<file path="src/rtl/approx_adder_pipe_et.sv">
// approx_adder_pipe_et: lower-part-OR approximate adder with error tracking, stallable pipeline and statistics
module approx_adder_pipe_et #(
   parameter int          WIDTH  = 4,
   parameter int          K      = 2,
   parameter int unsigned ET     = 1,
   parameter int          STAGES = 2,
   parameter int          CW     = 16
) (
   input  logic             clk,
   input  logic             rst,
   input  logic             in_valid,
   output logic             in_ready,
   input  logic [WIDTH-1:0] in_a,
   input  logic [WIDTH-1:0] in_b,
   input  logic             exact_mode,
   output logic             out_valid,
   input  logic             out_ready,
   output logic [WIDTH:0]   out_sum,
   output logic [WIDTH:0]   out_err,
   output logic             out_viol,
   input  logic             clr_stats,
   output logic [CW-1:0]    cnt_total,
   output logic [CW-1:0]    cnt_viol,
   output logic [WIDTH:0]   err_max
);
   localparam int KM = (K > 0) ? K - 1 : 0;
   localparam logic [WIDTH:0] MASK = (WIDTH+1)'((64'd1 << K) - 64'd1);

   logic             r_v    [STAGES];
   logic [WIDTH:0]   r_sum  [STAGES];
   logic [WIDTH:0]   r_err  [STAGES];
   logic             r_viol [STAGES];
   logic [WIDTH:0]   w_ae, w_be, w_exact, w_approx, w_sum, w_err;
   logic             w_c, w_viol, w_en, w_hs;

   // Exact and approximate sums are formed at entry so the mode bit travels implicitly with its data
   always_comb begin
      w_ae     = {1'b0, in_a};
      w_be     = {1'b0, in_b};
      w_exact  = w_ae + w_be;
      w_c      = (K > 0) && in_a[KM] && in_b[KM];
      w_approx = (((w_ae >> K) + (w_be >> K) + {{WIDTH{1'b0}}, w_c}) << K) | ((w_ae | w_be) & MASK);
      w_sum    = (exact_mode || K == 0) ? w_exact : w_approx;
      w_err    = (w_exact >= w_sum) ? w_exact - w_sum : w_sum - w_exact;
      w_viol   = 64'(w_err) > 64'(ET);
   end

   assign w_en      = ~(r_v[STAGES-1] & ~out_ready);
   assign in_ready  = w_en;
   assign out_valid = r_v[STAGES-1];
   assign out_sum   = r_sum[STAGES-1];
   assign out_err   = r_err[STAGES-1];
   assign out_viol  = r_viol[STAGES-1];
   assign w_hs      = out_valid & out_ready;

   // Pipeline shift; every stage holds when the output is stalled
   always_ff @(posedge clk) begin
      if (rst) begin
         for (int i = 0; i < STAGES; i++) begin
            r_v[i]    <= 1'b0;
            r_sum[i]  <= '0;
            r_err[i]  <= '0;
            r_viol[i] <= 1'b0;
         end
      end else if (w_en) begin
         r_v[0]    <= in_valid;
         r_sum[0]  <= w_sum;
         r_err[0]  <= w_err;
         r_viol[0] <= w_viol;
         for (int i = 1; i < STAGES; i++) begin
            r_v[i]    <= r_v[i-1];
            r_sum[i]  <= r_sum[i-1];
            r_err[i]  <= r_err[i-1];
            r_viol[i] <= r_viol[i-1];
         end
      end
   end

   // Saturating statistics updated on output handshakes; clear beats a simultaneous handshake
   always_ff @(posedge clk) begin
      if (rst || clr_stats) begin
         cnt_total <= '0;
         cnt_viol  <= '0;
         err_max   <= '0;
      end else if (w_hs) begin
         cnt_total <= (cnt_total == '1) ? cnt_total : cnt_total + CW'(1);
         cnt_viol  <= (out_viol && cnt_viol != '1) ? cnt_viol + CW'(1) : cnt_viol;
         err_max   <= (out_err > err_max) ? out_err : err_max;
      end
   end
endmodule

</file>
<file path="config.mk">
export PLATFORM = asap7
export DESIGN_NAME = approx_adder_pipe_et
export DESIGN_NICKNAME = d
export VERILOG_FILES = /design/src/rtl/approx_adder_pipe_et.sv
export SDC_FILE = /design/constraint.sdc
export NUM_CORES = 1
export LEC_CHECK = 0
export BUFFER_PORTS_ARGS = -buffer_cell BUFx2_ASAP7_75t_R
export CAP_MARGIN = 20
export CORE_MARGIN = 1.5
export CORE_UTILIZATION = 55
export CORNER = TC
export DETAILED_ROUTE_END_ITERATION = 10
export GPL_TIMING_DRIVEN = 0
export HOLD_SLACK_MARGIN = 3.0
export PLACE_DENSITY_LB_ADDON = 0.1
export SLEW_MARGIN = 20
export SYNTH_ARGS = -nofsm -noshare
export SYNTH_HDL_FRONTEND = slang
export SYNTH_SLANG_ARGS = --single-unit
</file>
<file path="constraint.sdc">
# times in ps, capacitances in fF
create_clock -name clk -period 580 [get_ports clk]
set_input_delay 0 -clock clk [delete_from_list [all_inputs] [get_ports clk]]
set_output_delay 0 -clock clk [all_outputs]
set_load 5 [all_outputs]
</file>
# == Word-level counts from Yosys, hierarchy flattened ==
# Memory sizes are Yosys's and may differ from the RTL's.
# Cells that the tools add are included.
# totals
ff_bits,37
out_inout_bits,50
mem_bits_rw,24
mem_count,4
# op_classes
eq_ne,2
order_cmp,3
n_reduce_logical,6
n_mux,15
bitwise_logic,15
add_sub_neg,7
# memory_table
name,words,word_bits,rd,rd_ports_with_merged_regs,write_ports,line,source
r_err,2,5,2,0,2,31,logic [WIDTH:0] r_err [STAGES];
r_sum,2,5,2,0,2,30,logic [WIDTH:0] r_sum [STAGES];
r_v,2,1,2,0,2,29,logic r_v [STAGES];
r_viol,2,1,2,0,2,32,logic r_viol [STAGES];
# op_table
cell,n
$add A16 B1 Y16 const B,2
$mux W5,6
$eq A16 B16 Y1 const B,1
$ne A16 B16 Y1 const B,1
$sub A5 B5 Y5,2
$mux W1,9
$or A1 B1 Y1,8
$reduce_and A2 Y1,3
$add A4 B4 Y5,1
$ge A5 B5 Y1,1
$gt A5 B1 Y1 const B,1
$gt A5 B5 Y1,1
$or A5 B2 Y5,1
$add A2 B2 Y3,1
$add A3 B1 Y3,1
$not A1 Y1,3
$and A1 B1 Y1,2
$logic_and A1 B1 Y1,2
$or A2 B2 Y2,1
$logic_or A1 B1 Y1,1

# == Depth between registers and ports, before layout ==
# depth
word_depth,8
depth_mapped,6
ltp_nobuf,6

# == Worst setup path after synthesis ==
# No wires, ideal clock.
# synth_path
path_type,register to register
from,register cnt_total[3]
to,register cnt_total[15]
arrival_time_ps,244.5
stages_incl_launch_ff,6
setup_time_ps,21.2
synth_period_minus_slack_ps,265.7
setup_slack_ps,314.3
path_buffers,1
t_required_ps,558.8
path_cell_list,DFFHQNx1 -> OR5x1 -> OR4x1 -> BUFx6f -> OR3x1 -> AOI21x1
# synth_via
elab_chain_cells,3
word_cells_on_any_way,4
cone_classes,add/sub: 1; eq/ne: 1; bitwise: 1; reduce/logical: 1
# synth_rtl
item,line,source
start: declaration,22,"output logic [CW-1:0] cnt_total,"
start signal: assignment,86,cnt_total <= (cnt_total == '1) ? cnt_total : cnt_total + CW'(1);
branches (longest 3 deep; another with $add A16 B1 Y16),n/a,
# Several ways; the timed one is not identified.
# A chain may end at the register's enable or synchronous reset.

==> flow_summary.json <==
{
  "outcome": "complete, no violations",
  "area_delta_synth_final_pct": 21.08,
  "setup_violations": 0,
  "synth.distinct_cells": 40,
  "drc": 0,
  "numPortBuffers": 54,
  "core_um2": 72.32,
  "drtIter0Drc": 100,
  "vias": 3276,
  "cts_max_level": 2,
  "synth_area_leader_cell": "DFFHQNx1",
  "cp.arrival_ps": 336,
  "critPathLaunch": "r_v[0][1]",
  "ys_ff_latch": 50,
  "min-delay-start": "clr_stats",
  "r2r_start": "r_v[0][1]",
  "fin_crit_sh": 0.4970,
  "async_flop_share": 0,
  "die_h_um": 11.68,
  "start_kind": "flip-flop",
  "fillCellCount": 425,
  "final_common_cell": "BUFx2",
  "place_congestion": 0.5334,
  "clkSinkCount": 50,
  "syn_area_um2": 41.44,
  "synth_top_flop_cell": "DFFHQNx1",
  "p_leak_uw": 0.04602,
  "clkSlewWorstSetupHoldPaths_ps": 44,
  "yosysWarningCount": 1,
  "die_area_um2": 136.4,
  "yosysTopAreaCellShare": 0.3519,
  "insertion_delay_ps": 57,
  "avgRoutedWirePerCell_um": 1.646,
  "endpoint_kind": "flip-flop",
  "synthTopCellsByArea": "DFFHQNx1, INVx1, OA211x2",
  "power_density_nw_per_um2": 3602,
  "final_cell_mix": "BUFx2, INVx1, DFFHQNx1, OR3x1, OA211x2",
  "setup_tns_ps": 0,
  "rsz0062_at_grt": "no",
  "cp_max_fo": 10,
  "required_ps": 627,
  "antenna_left": 0,
  "syn_area_per_cell_um2": 0.1237,
  "die_w_um": 11.68,
  "rows": 31,
  "wl_um": 813,
  "drive_above_1_share": 0.4306,
  "synth_seq_area_share": 0.3519,
  "tightest_slew_ps": 62.58,
  "grt.overflow.total": 0,
  "dr.pass1.iters": 2,
  "total_power_uw": 180.7,
  "critPathKind": "flip-flop to flip-flop",
  "cts_buffer_depth": 2,
  "cts_tree": "built",
  "fmax_ghz": 3.469,
  "vias_per_cell": 6.632,
  "post-cts-setup-buffers": 0,
  "post-route-min-period_ps": 288.3,
  "drv_cap": 0,
  "pin_count": 64,
  "fin_worst_skew_ps": 5.678,
  "hold_viol": 0,
  "ir_worst_vdd_v": 0.001091,
  "cts-root-buf": "BUFx2",
  "hpwl_um": 616.5,
  "insertedDiodeCount": 0,
  "grt_pass1_vias": 3014,
  "layout.nets": 446,
  "cts_made_buffers": 5,
  "grt_pass1_wl_um": 1322,
  "relSlewSlack": 0.8045,
  "grt_usage": 0.07212,
  "grt_max_degree": 15,
  "drv_slew": 0,
  "syn_inst": 335,
  "initial_utilization": 0.5730,
  "min_path_type": "input pin to flip-flop"
}
[layer usage]
layer	routed length (µm)	part of all wire	track usage	up-vias
M1	-	-	-	1338
M2	310	0.38	0.1507	1739
M3	400	0.49	0.1512	159
M4	74	0.091	0.02909	40
M5	27	0.033	0.01728	0
M6	0	0	0	0
M7	0	0	0	-
[Yosys cell counts, types with 3 or more instances]
cell       n
AND4x1     3
AOI21x1    7
NOR2x1    17
AO31x2     3
OA21x2    12
AND2x2    10
OA211x2   18
OR4x1     16
AND3x1    16
OR2x2      4
OAI21x1    8
BUFx2     26
OA31x2     3
OR3x1     18
AO21x1    12
BUFx6f     4
DFFHQNx1  50
INVx1     53
AND5x1     7
NAND2x1   13
OR5x1      8
NOR3x1     4
[what timing repair did]
action	4_1_cts	5_1_grt
hold buffers	29	1
hold endpoints to repair	17	1
gates resized for setup	0	0
endpoints found under the setup margin	0	0
[through the flow]
step	std cells	cell area, µm²	utilization	setup slack (ps)	hold slack [ps]
6_report	494	50.17	0.6938	291.7	7.222
5_1_grt	494	50.17	0.6938	277.0	5.293
4_1_cts	493	50.10	0.6927	290.3	3.041
3_5_place_dp	456	47.40	0.6554	302.2	29.63
3_3_place_gp	456	47.40	0.6554	302.4	29.36
2_1_floorplan	340	41.66	-	314.3	19.40
[state kept, by name (all words and copies together), names as in the netlist]
register / cells
cnt_total: 16
cnt_viol: 16
err_max: 2
r_err: 3
r_sum: 10
r_v: 2
r_viol: 1
[final cells by class]
| type | instances | area (µm²) | area share |
|---|---|---|---|
| buffer | 32 | 2.654 | 0.05289 |
| clock buffer | 7 | 0.5103 | 0.01017 |
| clock inverter | 1 | 0.07290 | 0.001453 |
| inverter | 54 | 2.377 | 0.04737 |
| multi-input combinational | 198 | 21.78 | 0.4342 |
| sequential | 50 | 14.58 | 0.2906 |
| tap | 62 | 1.808 | 0.03604 |
| tie | 6 | 0.2624 | 0.005231 |
| timing repair buffer | 84 | 6.124 | 0.1221 |
[critical path, stage by stage (launching register included)]
cell and delay, ps:
DFFHQNx1 57, BUFx3 29, NOR2x1 36, INVx1 31, NAND2x1 24, OR5x1 50, BUFx2 22, OAI21x1 7
BUFx2 20
[where the power goes]
part,switching (µW),internal (µW)
logic,15.7,14.5
registers,1.52,104
clock network,31.6,12.9
[path summary, 6_finish.rpt]
kind | endpoint | slack, ps | cells after the start
min reg2reg | err_max[1] | 56 | 1
min | cnt_viol[13] | 7 | 5
max | r_err[0][1] | 292 | 8
max reg2reg | r_err[0][1] | 292 | 8
[kinds of logic (layout without fill, tap and decap cells)]
logic type | count (synthesis) | after routing | share of synthesized area
and+or+nand+nor | 121 | 121 | 0.2882
DFF | 50 | 50 | 0.3519
buffers and inverters | 86 | 178 | 0.1214
adders and majority gates | 3 | 3 | 0.01126
other | 1 | 6 | 0.001056
xor gates and xnor gates | 3 | 3 | 0.01161
AOI/OAI and AO/OA | 71 | 71 | 0.2146
No activity file was read; power rests on OpenSTA's default activity.
